## src/rtl/bus_timer_irq_pkg.sv

```systemverilog
// Shared constants for the bus_timer_irq responder: register offsets, CTRL/IFR/IER bit indices.
// The writable CTRL mask depends on the TIMER_CHAIN_EN build option.
package bus_timer_irq_pkg;

   localparam logic [2:0] OFF_T1L  = 3'd0;
   localparam logic [2:0] OFF_T1H  = 3'd1;
   localparam logic [2:0] OFF_T2L  = 3'd2;
   localparam logic [2:0] OFF_T2H  = 3'd3;
   localparam logic [2:0] OFF_CTRL = 3'd4;
   localparam logic [2:0] OFF_IFR  = 3'd5;
   localparam logic [2:0] OFF_IER  = 3'd6;

   localparam int CTRL_T1EN    = 0;
   localparam int CTRL_T1CONT  = 1;
   localparam int CTRL_T2EN    = 2;
   localparam int CTRL_T2CONT  = 3;
   localparam int CTRL_PSEN    = 4;
   localparam int CTRL_T2CHAIN = 5;

   localparam int IFR_T1  = 0;
   localparam int IFR_T2  = 1;
   localparam int IFR_IRQ = 7;
   localparam int IER_T1  = 0;
   localparam int IER_T2  = 1;

   localparam logic [15:0] TMR_RESET = 16'hFFFF;

`ifdef TIMER_CHAIN_EN
   localparam logic [5:0] CTRL_WMASK = 6'h3F;
`else
   localparam logic [5:0] CTRL_WMASK = 6'h1F;
`endif

endpackage

```

## src/rtl/bus_timer_irq_core.sv

```systemverilog
// timer16_core: one 16-bit down counter with reload latch, byte-wise load and
// underflow / one-shot auto-disable strobes for the enclosing register block.
module timer16_core
   import bus_timer_irq_pkg::*;
(
   input  logic        clk,
   input  logic        reset_n,
   input  logic        lo_we_i,
   input  logic        hi_we_i,
   input  logic [7:0]  wdata_i,
   input  logic        tick_i,
   input  logic        en_i,
   input  logic        cont_i,
   output logic [15:0] cnt_o,
   output logic        uflow_o,
   output logic        disable_o
);

   logic [15:0] latch_q, latch_d;
   logic [15:0] cnt_q, cnt_d;
   logic        zero_s;
   logic        uflow_s;

   // A hi-byte write on the underflow edge suppresses the underflow entirely.
   assign zero_s    = (cnt_q == 16'h0000);
   assign uflow_s   = tick_i & en_i & zero_s & ~hi_we_i;
   assign uflow_o   = uflow_s;
   assign disable_o = uflow_s & ~cont_i;
   assign cnt_o     = cnt_q;

   // Next-state for latch and counter.
   always_comb begin
      latch_d = latch_q;
      cnt_d   = cnt_q;
      if (lo_we_i) begin
         latch_d = {latch_q[15:8], wdata_i};
      end else if (hi_we_i) begin
         latch_d = {wdata_i, latch_q[7:0]};
      end else begin
         latch_d = latch_q;
      end
      if (hi_we_i) begin
         cnt_d = {wdata_i, latch_q[7:0]};
      end else if (tick_i && en_i) begin
         if (zero_s) begin
            cnt_d = latch_q;
         end else begin
            cnt_d = cnt_q - 16'd1;
         end
      end else begin
         cnt_d = cnt_q;
      end
   end

   // Counter and latch registers.
   always_ff @(posedge clk or negedge reset_n) begin
      if (!reset_n) begin
         latch_q <= TMR_RESET;
         cnt_q   <= TMR_RESET;
      end else begin
         latch_q <= latch_d;
         cnt_q   <= cnt_d;
      end
   end

endmodule

```

## src/rtl/bus_timer_irq.sv

```systemverilog
// Memory-mapped dual 16-bit timer with shared prescaler and level irq on the 6502 bus.
// Build option TIMER_CHAIN_EN adds CTRL bit5 (T2CHAIN): T2 ticks on T1 underflows.
module bus_timer_irq
   import bus_timer_irq_pkg::*;
#(
   parameter logic [15:0] BASE     = 16'hD000,
   parameter int          PRESCALE = 16
) (
   input  logic        clk,
   input  logic        reset_n,
   input  logic [15:0] address,
   input  logic        write,
   input  logic [7:0]  data_i,
   output logic [7:0]  data_o,
   output logic        sel,
   output logic        irq
);

   localparam logic [7:0] PS_MAX = 8'(PRESCALE - 1);

   logic        sel_s, wr_s, rd_s;
   logic [2:0]  off_s;
   logic [7:0]  ps_q, ps_d;
   logic [5:0]  ctrl_q, ctrl_d;
   logic [1:0]  ifr_q, ifr_d, ier_q, ier_d, clr_s, set_s;
   logic        irq_q;
   logic        tick_s, t2_tick_s;
   logic [15:0] t1_cnt_s, t2_cnt_s;
   logic        t1_uflow_s, t2_uflow_s, t1_dis_s, t2_dis_s;

   assign sel_s  = (address[15:3] == BASE[15:3]);
   assign off_s  = address[2:0];
   assign wr_s   = sel_s & write;
   assign rd_s   = sel_s & ~write;
   assign sel    = sel_s;
   assign irq    = irq_q;
   assign tick_s = ctrl_q[CTRL_PSEN] ? (ps_q == PS_MAX) : 1'b1;

`ifdef TIMER_CHAIN_EN
   assign t2_tick_s = ctrl_q[CTRL_T2CHAIN] ? t1_uflow_s : tick_s;
`else
   assign t2_tick_s = tick_s;
`endif

   timer16_core u_t1 (
      .clk       (clk),
      .reset_n   (reset_n),
      .lo_we_i   (wr_s && (off_s == OFF_T1L)),
      .hi_we_i   (wr_s && (off_s == OFF_T1H)),
      .wdata_i   (data_i),
      .tick_i    (tick_s),
      .en_i      (ctrl_q[CTRL_T1EN]),
      .cont_i    (ctrl_q[CTRL_T1CONT]),
      .cnt_o     (t1_cnt_s),
      .uflow_o   (t1_uflow_s),
      .disable_o (t1_dis_s)
   );

   timer16_core u_t2 (
      .clk       (clk),
      .reset_n   (reset_n),
      .lo_we_i   (wr_s && (off_s == OFF_T2L)),
      .hi_we_i   (wr_s && (off_s == OFF_T2H)),
      .wdata_i   (data_i),
      .tick_i    (t2_tick_s),
      .en_i      (ctrl_q[CTRL_T2EN]),
      .cont_i    (ctrl_q[CTRL_T2CONT]),
      .cnt_o     (t2_cnt_s),
      .uflow_o   (t2_uflow_s),
      .disable_o (t2_dis_s)
   );

   // Control/flag next state; flag sets override clears, CTRL writes override auto-disable.
   always_comb begin
      ps_d  = (ps_q == PS_MAX) ? 8'h00 : ps_q + 8'h01;
      clr_s = ({2{wr_s && (off_s == OFF_IFR)}} & data_i[1:0])
            | {(rd_s && (off_s == OFF_T2L)) || (wr_s && (off_s == OFF_T2H)),
               (rd_s && (off_s == OFF_T1L)) || (wr_s && (off_s == OFF_T1H))};
      set_s = {t2_uflow_s, t1_uflow_s};
      ifr_d = (ifr_q & ~clr_s) | set_s;
      ier_d = (wr_s && (off_s == OFF_IER)) ? data_i[1:0] : ier_q;
      if (wr_s && (off_s == OFF_CTRL)) begin
         ctrl_d = data_i[5:0] & CTRL_WMASK;
      end else begin
         ctrl_d            = ctrl_q;
         ctrl_d[CTRL_T1EN] = ctrl_q[CTRL_T1EN] & ~t1_dis_s;
         ctrl_d[CTRL_T2EN] = ctrl_q[CTRL_T2EN] & ~t2_dis_s;
      end
   end

   // Register block state; irq follows flag state one clock later.
   always_ff @(posedge clk or negedge reset_n) begin
      if (!reset_n) begin
         ps_q   <= 8'h00;
         ctrl_q <= 6'h00;
         ifr_q  <= 2'b00;
         ier_q  <= 2'b00;
         irq_q  <= 1'b0;
      end else begin
         ps_q   <= ps_d;
         ctrl_q <= ctrl_d;
         ifr_q  <= ifr_d;
         ier_q  <= ier_d;
         irq_q  <= |(ifr_q & ier_q);
      end
   end

   // Combinational read mux; CPU samples it in the same cycle as the address.
   always_comb begin
      data_o = 8'h00;
      if (sel_s && !write) begin
         case (off_s)
            OFF_T1L:  data_o = t1_cnt_s[7:0];
            OFF_T1H:  data_o = t1_cnt_s[15:8];
            OFF_T2L:  data_o = t2_cnt_s[7:0];
            OFF_T2H:  data_o = t2_cnt_s[15:8];
            OFF_CTRL: data_o = {2'b00, ctrl_q};
            OFF_IFR:  data_o = {irq_q, 5'b00000, ifr_q};
            OFF_IER:  data_o = {6'b000000, ier_q};
            default:  data_o = 8'h00;
         endcase
      end else begin
         data_o = 8'h00;
      end
   end

endmodule

```

## config.mk

```make
export PLATFORM = ihp-sg13g2
export DESIGN_NAME = bus_timer_irq
export DESIGN_NICKNAME = d
export VERILOG_FILES = /design/src/rtl/bus_timer_irq_pkg.sv /design/src/rtl/bus_timer_irq_core.sv /design/src/rtl/bus_timer_irq.sv
export SDC_FILE = /design/constraint.sdc
export NUM_CORES = 1
export LEC_CHECK = 0
export BUFFER_PORTS_ARGS = -buffer_cell sg13g2_buf_2
export CORE_MARGIN = 20
export CORE_UTILIZATION = 60
export CTS_BUF_LIST = sg13g2_buf_8
export DETAILED_ROUTE_END_ITERATION = 10
export GPL_TIMING_DRIVEN = 0
export HOLD_SLACK_MARGIN = 0.1
export PLACE_DENSITY = 0.86
export SLEW_MARGIN = 20
export SYNTH_ARGS = -nofsm -noshare
export SYNTH_HDL_FRONTEND = slang
export SYNTH_SLANG_ARGS = --single-unit
```

## constraint.sdc

```tcl
create_clock -name clk -period 1.46 [get_ports clk]
set_input_delay 0.146 -clock clk [delete_from_list [all_inputs] [get_ports clk]]
set_output_delay 0.146 -clock clk [all_outputs]
set_load 0.05 [all_outputs]
```

==> results.json, run 1 <==
{
  "outcome": "complete, but fails checks",
  "failed_checks": "fanout limit",
  "grt_pass1_wl_um": 29710,
  "critical_path_required_ns": 1.58,
  "dr_total_vias": 4705,
  "dpl.cell_count": 612,
  "postLayoutCoreUtil_pct": 71.79,
  "core-area_um2": 14060,
  "num-fill-cells": 643,
  "clkSlewWorstSetupHoldPaths_ns": 0.03,
  "pins_over_their_fanout_limit": 1,
  "final_hold_viol_count": 0,
  "synthesis.area_per_instance_um2": 15.99,
  "combPwrFrac_pct": 3.4,
  "timing.critical_path.slowest_stage_cell": "sg13g2_dfrbpq_1",
  "netlist.top_cell.by_area": "sg13g2_dfrbpq_1",
  "intPower_w": 0.003910,
  "criticalPathCategory": "flip-flop to flip-flop",
  "numCtsBuffers": 17,
  "post_synth_inst_count": 545,
  "gr-total-overflow": 0,
  "tap_cells": 0,
  "switching_share_pct": 15.98,
  "dp_hpwl_um": 14530,
  "initial_utilization_pct": 61.96,
  "yosysWarnings": 1,
  "post_synth_instance_area_um2": 8713,
  "detail_route.drc_violations": 0,
  "tritoncts": "built",
  "number_of_detailed_route_iterations_in_the_first_pass": 5,
  "critical_path.max_fanout": 6,
  "dr_vias_cell": 7.161,
  "boundaryPins": 37,
  "dieArea_um2": 25760,
  "worst_pin_slew_ns": 0.3083,
  "die_h_um": 160.5,
  "grt_setup_unrepaired": "yes",
  "synthesis.nets": 572,
  "tns_ns": 0,
  "final_cells": 657,
  "fin_hold_ws_ns": 0.1211,
  "count_of_unique_library_cells_instantiated_by_yosys": 36,
  "critical_path.startpoint_type": "flip-flop",
  "yosys-top-cells-area": "sg13g2_dfrbpq_1, sg13g2_a21oi_1, sg13g2_o21ai_1",
  "cts_htree_levels": 4,
  "grt_util_all_layers_pct": 10.11,
  "yosysSeqAreaShare_pct": 46.11,
  "antennaDiodeCount": 0,
  "max-vdd-ir-drop_v": 0.009168,
  "p_leak_nw": 314.7,
  "antenna_left": 0,
  "max-clock-path-buffers": 2,
  "hold_class": "primary input to flip-flop",
  "timing.final.crit_period_ns": 1.446,
  "count_of_maximum_capacitance_violations": 0,
  "switchingPower_w": 0.0007439,
  "fmaxAchievable_mhz": 691.3,
  "maxSlewViolCount": 0,
  "routed_wirelength_um": 19610,
  "synth_seq_cells": 82,
  "min_period_over_period_pct": 99.07,
  "synth_top_area_share_pct": 46.11,
  "synth-main-ff-cell": "sg13g2_dfrbpq_1",
  "grt_antenna_before_repair": 0,
  "numClockSinks": 82,
  "cp_cell_sequence": "nand4_1 -> buf_1 -> buf_1 -> nor4_1 -> and2_1 -> buf_1 -> a21oi_1 -> a21o_1",
  "place_congestion": 0.5731,
  "post_synth_most_frequent_cells": "sg13g2_dfrbpq_1, sg13g2_a21oi_1, sg13g2_o21ai_1",
  "share_seq_of_total_power_pct": 63.9,
  "grt_max_degree": 17,
  "cp_num_buf_inv": 3,
  "synthMostInstantiatedCell": "sg13g2_dfrbpq_1",
  "portBuffers": 31,
  "final.setup_skew_ns": 0.007098,
  "detail_route.wl_per_cell_um": 29.85,
  "worst_path_most_repeated_cell": "sg13g2_buf_1",
  "drt_first_iter_violations": 413,
  "setup_violations": 0,
  "clock_share_of_power_pct": 32.7,
  "power.density_cell_area_nw_per_um2": 461.0,
  "floorplan.die.width_um": 160.5,
  "clock_tree.root_cell": "sg13g2_buf_8",
  "fin_nets": 672,
  "max-slew-margin-rel_pct": 87.70,
  "critPathArrivalTime_ns": 1.57,
  "worst_setup_path_end_kind": "flip-flop",
  "fp-row-count": 31,
  "syn_to_final_growth_pct": 15.87,
  "layout-drive-gt1-share_pct": 17.05,
  "worst_path_largest_cell_delay_ns": 0.25,
  "worst_skew_pair.late_latency_ns": 0.23,
  "p_total_w": 0.004654,
  "cpLargestDelayFamily": "simple AND/OR/NAND/NOR gates",
  "number_of_global_route_vias_before_repair": 4500
}
-- metal layers --
| metal | global-route usage [%] | up-vias | wire (um) |
|---|---|---|---|
| Metal5 | 0 | - | 38 |
| Metal4 | 0.2110 | 10 | 1422 |
| Metal1 | - | 2207 | - |
| Metal3 | 17.03 | 295 | 9134 |
| Metal2 | 24.00 | 2193 | 9013 |
-- power groups by stage --
stage / Combinational (W) / Sequential [W] / Clock [W]
2_1_floorplan: 0.0000630 / 0.00300 / 0
3_3_place_gp: 0.000135 / 0.00300 / 0
3_5_place_dp: 0.000150 / 0.00300 / 0
4_1_cts: 0.000152 / 0.00297 / 0.00152
5_1_grt: 0.000169 / 0.00297 / 0.00161
6_report: 0.000159 / 0.00297 / 0.00152
-- cells in the final DEF, fill, tap and decap left out, types with 5 or more instances in the layout --
cell type / instances
sg13g2_dfrbpq_1: 81
sg13g2_a21oi_1: 54
sg13g2_o21ai_1: 50
sg13g2_buf_2: 49
sg13g2_buf_1: 49
sg13g2_inv_1: 41
sg13g2_nor2_1: 38
sg13g2_nand2_1: 35
sg13g2_a21o_1: 33
sg13g2_buf_8: 31
sg13g2_nand3_1: 23
sg13g2_nand4_1: 19
sg13g2_and2_1: 18
sg13g2_nand2b_1: 17
sg13g2_buf_4: 14
sg13g2_and4_1: 12
sg13g2_mux2_1: 11
sg13g2_nor3_1: 10
sg13g2_and3_1: 9
sg13g2_a221oi_1: 8
sg13g2_nor3_2: 7
sg13g2_xnor2_1: 7
sg13g2_a22oi_1: 7
sg13g2_nor2b_1: 5
-- stage by stage --
step           area, um2  setup slack (ns)
6_report           10100           0.01354
5_1_grt            10100          -0.05014
4_1_cts             9803          -0.07480
3_5_place_dp        9270           -0.3490
3_3_place_gp        9009           0.01262
2_1_floorplan       8727          -0.06933
-- cell type report --
type	instances	area [um2]	share of cell area (%)
Multi-Input combinational cell	389	4086	40.47
Sequential cell	82	4019	39.81
Timing Repair Buffer	82	829.2	8.214
Buffer	46	537.1	5.320
Clock buffer	17	401.0	3.972
Inverter	27	147.0	1.456
Clock inverter	14	76.20	0.7549
-- timing repair --
item,CTS,global route
hold buffers,0,2
pin swaps,5,11
setup buffers,1,12
resized for setup,14,27
setup endpoints to repair,36,34
cloned,0,0
endpoints found under the hold margin,0,2
-- final timing paths --
check / cells after the start / slack [ns] / end / start
max in group asynchronous: 5 / 0.42 / ps_q[6] / reset_n
min: 2 / 0.12 / u_t2.latch_q[7] / data_i[7]
min in group asynchronous: 3 / 0.46 / u_t1.latch_q[14] / reset_n
max: 8 / 0.01 / u_t2.cnt_o[10] / u_t2.cnt_o[7]
max reg2reg: 8 / 0.01 / u_t2.cnt_o[10] / u_t2.cnt_o[7]
min reg2reg: 2 / 0.28 / u_t2.cnt_o[5] / u_t2.latch_q[5]
-- logic make-up after synthesis --
family,share of synthesized area (%)
AO/OA/AOI/OAI,18.11
buffers and inverters,7.726
multiplexers,3.603
XOR/XNOR,1.333
flip-flops,46.11
AND/OR/NAND/NOR,23.12
-- worst register-to-register path: stages (launching register included) --
cell	delay, ns
sg13g2_dfrbpq_1	0.25
sg13g2_nand4_1	0.18
sg13g2_buf_1	0.11
sg13g2_buf_1	0.07
sg13g2_nor4_1	0.22
sg13g2_and2_1	0.15
sg13g2_buf_1	0.13
sg13g2_a21oi_1	0.10
sg13g2_a21o_1	0.12
-- sequential cells by signal (all words and copies together) (netlist names) --
name,count
u_t1.cnt_o,16
u_t1.latch_q,16
u_t2.cnt_o,16
u_t2.latch_q,16
ps_q,8
ctrl_q,5
ier_q,2
ifr_q,2
irq,1
Power figures use the tool's default switching activity.
==> run 2: changes to the inputs <==
GPL_TIMING_DRIVEN = unset   (was 0)
==> run 2 against run 1 <==
Compared with the run above:
- the flow still finishes with violations (fanout limit)
- utilization decreased by 2.9 points
- power decreased by 0.58%
- largest power group unchanged
- global-route usage decreased by 0.26 points
- register-to-register slack improved by 0.08 ns
- hold slack got worse by 0.012 ns
- largest cell class unchanged
- wire length decreased by 3.6%
- final cell count decreased by 2.0%
==> results.json, run 2 (synthesized netlist as in run 1, its figures left out) <==
{
  "outcome": "complete, but fails checks",
  "failed_checks": "fanout limit",
  "drt_first_iter_violations": 364,
  "post_dp_cell_area_um2": 9190,
  "floorplan.die.width_um": 160.5,
  "worst_path_largest_cell_delay_ns": 0.27,
  "max-vdd-ir-drop_v": 0.008673,
  "gr-total-overflow": 0,
  "number_of_detailed_route_iterations_in_the_first_pass": 5,
  "antenna_left": 0,
  "timing.reg2reg.worst_path_depth": 6,
  "count_of_maximum_capacitance_violations": 0,
  "r2r_endpoint": "ifr_q[0]",
  "detail_route.drc_violations": 0,
  "max-slew-margin-rel_pct": 86.37,
  "core-area_um2": 14060,
  "numCtsBuffers": 17,
  "detail_route.wl_per_cell_um": 29.36,
  "initial_utilization_pct": 61.96,
  "grt_setup_unrepaired": "no",
  "critical_path_required_ns": 1.31,
  "criticalPathCategory": "flip-flop to output port",
  "metal3_wirelength_um": 8843,
  "postLayoutCoreUtil_pct": 68.93,
  "multi_input_comb_area_um2": 4062,
  "antennaDiodeCount": 0,
  "layout-drive-gt1-share_pct": 13.04,
  "p_leak_nw": 335.5,
  "cp_cell_sequence": "inv_1 -> mux4_1 -> mux2_1 -> nor2_1 -> buf_2",
  "worst-r2r-setup-slack_ns": 0.09,
  "p_total_w": 0.004628,
  "grt_max_degree": 17,
  "dr_total_vias": 4527,
  "setup_violations": 0,
  "clkSlewWorstSetupHoldPaths_ns": 0.03,
  "grt_antenna_before_repair": 0,
  "cts_htree_levels": 4,
  "num-fill-cells": 640,
  "tritoncts": "built",
  "dr_vias_cell": 7.030,
  "critical_path.max_fanout": 8,
  "routed_wirelength_um": 18910,
  "place_congestion": 0.5747,
  "share_seq_of_total_power_pct": 64.2,
  "clock_share_of_power_pct": 32.4,
  "pins_over_their_fanout_limit": 1,
  "cpLargestDelayFamily": "multiplexers",
  "ff_latch_area_um2": 4017,
  "syn_to_final_growth_pct": 11.25,
  "timing.critical_path.depth": 5,
  "regToRegStartpoint": "ps_q[5]",
  "tap_cells": 0,
  "switching_share_pct": 15.51,
  "worst_skew_pair.late_latency_ns": 0.23,
  "ctsHoldBuffers": 0,
  "final.setup_skew_ns": 0.005913,
  "maxSlewViolCount": 0,
  "cp_num_buf_inv": 2,
  "hold_class": "primary input to flip-flop",
  "timing.hold.worst.start": "data_i[6]",
  "timing.hold.worst_path_depth": 2,
  "critical_path.startpoint_type": "flip-flop",
  "boundaryPins": 37,
  "routed_length_on_metal4_um": 1367,
  "layout.cells.most_common": "sg13g2_dfrbpq_1",
  "fin_nets": 659,
  "final_hold_viol_count": 0,
  "min_period_over_period_pct": 94.29,
  "holdPathEnd": "u_t2.latch_q[6]",
  "worst_setup_path_end_kind": "output port",
  "cts_post_setup_buffers_inserted": 0,
  "wirelength_metal2_um": 8598,
  "critPathArrivalTime_ns": 1.23,
  "numClockSinks": 82,
  "intPower_w": 0.003910,
  "dieArea_um2": 25760,
  "die_h_um": 160.5,
  "number_of_global_route_vias_before_repair": 4421,
  "dp_hpwl_um": 14310,
  "grt_util_all_layers_pct": 9.850,
  "timing.critical_path.slowest_stage_cell": "sg13g2_dfrbpq_1",
  "final_area_um2": 9693,
  "worst_pin_slew_ns": 0.3417,
  "layout_common_cells": "sg13g2_dfrbpq_1, sg13g2_buf_1, sg13g2_a21oi_1",
  "combPwrFrac_pct": 3.3,
  "fmaxAchievable_mhz": 726.4,
  "portBuffers": 36,
  "max-clock-path-buffers": 2,
  "switchingPower_w": 0.0007177,
  "grt_pass1_wl_um": 29380,
  "clock_tree.root_cell": "sg13g2_buf_8",
  "timing.final.crit_period_ns": 1.377,
  "fp-row-count": 31,
  "power.density_cell_area_nw_per_um2": 477.4
}
-- run 2: timing repair --
| action | in CTS | in global routing |
|---|---|---|
| endpoints found under the hold margin | 0 | 0 |
| setup endpoints to repair | 0 | 7 |
| gates resized for setup | 0 | 4 |
-- run 2: how the worst max path moves through the flow --
stage | startpoint | end | slack, ns
2_1_floorplan | address[9] | data_o[1] | -0.07
3_3_place_gp | address[9] | u_t1.cnt_o[15] | 0.04
3_5_place_dp | address[9] | u_t1.cnt_o[15] | -0.04
4_1_cts | ps_q[3] | u_t1.cnt_o[15] | 0.03
5_1_grt | u_t1.cnt_o[2] | u_t1.cnt_o[10] | 0.008
6_report | ctrl_q[0] | data_o[0] | 0.08
-- run 2: power by group through the flow --
stage / Clock, W / Sequential [W] / Combinational, W
6_report: 0.00150 / 0.00297 / 0.000155
3_5_place_dp: 0 / 0.00300 / 0.000153
4_1_cts: 0.00150 / 0.00297 / 0.000154
3_3_place_gp: 0 / 0.00300 / 0.000150
2_1_floorplan: 0 / 0.00300 / 0.0000630
5_1_grt: 0.00158 / 0.00297 / 0.000166
-- run 2: per-stage QoR --
step                cells  TNS (ns)  hold WS, ns  setup slack [ns]
floorplan             545   -0.3679       0.2181          -0.06933
CTS                   644         0       0.1021           0.02735
global placement      613         0       0.2734           0.04182
detailed placement    613  -0.09331       0.2769          -0.04332
global route          644         0       0.1086          0.008410
finish                644         0       0.1093           0.08337
-- run 2: routing by layer --
layer / track usage (%) / part of all wire (%)
Metal4: 0.6153 / 7.2
Metal3: 16.05 / 47
Metal5: 0 / 0.53
Metal2: 23.68 / 45
-- run 2: cell type report --
type | count | share of cell area [%]
clock buffer | 17 | 4.137
clock inverter | 14 | 0.7862
inverter | 27 | 1.516
multi-input combinational | 389 | 41.91
sequential | 82 | 41.45
timing repair buffer | 115 | 10.20
==> run 3: changes to the inputs <==
clock period = 1.6 ns   (was 1.46 ns; I/O delays follow)
==> run 3 against run 2 <==
Compared with the run above:
- the flow still finishes with violations (fanout limit)
- non-clock buffer count decreased by 14
- power decreased by 8.6%
- critical path type is now flip-flop to flip-flop
- final cell count decreased by 2.2%
- critical endpoint is now u_t2.cnt_o[11]
==> results.json, run 3 (synthesized netlist as in run 1, its figures left out) <==
{
  "outcome": "complete, but fails checks",
  "failed_checks": "fanout limit",
  "worst_slack_ns": 0.1626,
  "p_total_w": 0.004229,
  "numClockSinks": 82,
  "p_leak_nw": 336.4,
  "fin_nets": 645,
  "antenna_left": 0,
  "boundaryPins": 37,
  "detail_route.drc_violations": 0,
  "fp-row-count": 31,
  "critical_path.max_fanout": 7,
  "worst_skew_pair.late_latency_ns": 0.23,
  "grt_util_metal2_pct": 23.15,
  "max-vdd-ir-drop_v": 0.006081,
  "grt_pass1_wl_um": 28330,
  "multi_input_comb_area_um2": 4024,
  "grt_max_degree": 17,
  "dr_total_vias": 4491,
  "dr_vias_cell": 7.129,
  "ctsHoldBuffers": 0,
  "gr-usage-metal3_pct": 15.49,
  "dieArea_um2": 25760,
  "placement.setup.worst_slack_ns": 0.07505,
  "final_area_um2": 9500,
  "floorplan.die.width_um": 160.5,
  "tap_cells": 0,
  "critical_path_required_ns": 1.69,
  "min_period_over_period_pct": 89.84,
  "drt_first_iter_violations": 317,
  "routed_wirelength_um": 17890,
  "core-area_um2": 14060,
  "portBuffers": 36,
  "die_h_um": 160.5,
  "timing.critical_path.slowest_stage_cell": "sg13g2_dfrbpq_1",
  "max-clock-path-buffers": 2,
  "layout.cells.most_common": "sg13g2_dfrbpq_1",
  "global_route.usage.metal4_pct": 0.1231,
  "worst_path_largest_cell_delay_ns": 0.26,
  "cts_htree_levels": 4,
  "number_of_global_route_vias_before_repair": 4371,
  "count_of_maximum_capacitance_violations": 0,
  "final.setup_skew_ns": 0.003743,
  "number_of_detailed_route_iterations_in_the_first_pass": 4,
  "initial_utilization_pct": 61.96,
  "cp_cell_sequence": "nand4_1 -> nor3_2 -> buf_1 -> and2_1 -> a21oi_1 -> o21ai_1",
  "grt-busiest-layer": "Metal2",
  "detail_route.wl_per_cell_um": 28.40,
  "setup_violations": 0,
  "syn_to_final_growth_pct": 9.038,
  "maxSlewViolCount": 0,
  "numCtsBuffers": 17,
  "grt_setup_unrepaired": "no",
  "pins_over_their_fanout_limit": 1,
  "final_hold_viol_count": 0,
  "criticalPathCategory": "flip-flop to flip-flop",
  "clkSlewWorstSetupHoldPaths_ns": 0.03,
  "layout-drive-gt1-share_pct": 11.43,
  "cts_post_setup_buffers_inserted": 0,
  "dp_hpwl_um": 13740,
  "fmaxAchievable_mhz": 695.7,
  "hold_class": "primary input to flip-flop",
  "grt_antenna_before_repair": 0,
  "max-slew-margin-rel_pct": 87.16,
  "gr-total-overflow": 0,
  "post_dp_cell_area_um2": 9021,
  "critical_path.startpoint_type": "flip-flop",
  "timing.final.crit_period_ns": 1.437,
  "num-fill-cells": 683,
  "worst_pin_slew_ns": 0.3219,
  "power.density_cell_area_nw_per_um2": 445.1,
  "grt_util_all_layers_pct": 9.471,
  "critPathArrivalTime_ns": 1.53,
  "place_congestion": 0.5750,
  "antennaDiodeCount": 0,
  "layout_common_cells": "sg13g2_dfrbpq_1, sg13g2_buf_1, sg13g2_a21oi_1",
  "worst_setup_path_end_kind": "flip-flop",
  "tritoncts": "built",
  "clock_tree.root_cell": "sg13g2_buf_8",
  "ff_latch_area_um2": 4017
}
==> run 3: critical path: cells and delay by family, from the launching register on <==
| family | cells | cell delay, ns |
|---|---|---|
| compound gates | 2 | 0.22 |
| buf+inv | 1 | 0.18 |
| flops | 1 | 0.26 |
| simple gates | 3 | 0.64 |
==> run 3: repair_timing <==
action,4_1_cts,5_1_grt
gates resized for setup,0,1
endpoints found under the hold margin,0,0
setup endpoints to repair,0,1
==> run 3: worst paths after layout <==
kind / start / to / slack (ns) / cells past startpoint
worst min register to register: u_t1.latch_q[7] / u_t1.latch_q[7] / 0.29 / 2
worst min-delay path: data_i[5] / u_t2.latch_q[5] / 0.12 / 2
max in group asynchronous: reset_n / ier_q[0] / 0.91 / 3
worst max-delay path: u_t2.cnt_o[7] / u_t2.cnt_o[11] / 0.16 / 6
min in group asynchronous: reset_n / u_t1.cnt_o[14] / 0.18 / 1
worst max register to register: u_t2.cnt_o[7] / u_t2.cnt_o[11] / 0.16 / 6
==> run 3: layout make-up <==
type | count | area share, %
Sequential cell | 82 | 42.28
Clock buffer | 17 | 4.221
Clock inverter | 14 | 0.8021
Timing Repair Buffer | 101 | 8.785
Multi-Input combinational cell | 389 | 42.36
Inverter | 27 | 1.547
==> run 3: power by group <==
group          internal [W]  switching, W
clock              0.000800      0.000581
sequential          0.00271   0.000000680
combinational     0.0000521     0.0000822
total               0.00356      0.000664
==> run 3: metal layers <==
layer | vias to the layer above | wire (um)
Metal5 | - | 42
Metal4 | 4 | 1144
Metal3 | 228 | 8388
Metal2 | 2110 | 8316
Metal1 | 2149 | -
==> run 3: per-stage QoR <==
step                      hold slack, ns  TNS [ns]  utilization [%]  cells
after detailed placement          0.2809         0            64.15    599
final                             0.1232         0            67.56    630
after CTS                         0.1106         0            67.55    630
after global placement            0.2734         0            64.15    599
after global routing              0.1196         0            67.56    630
after floorplan                   0.2321   -0.1961                -    545
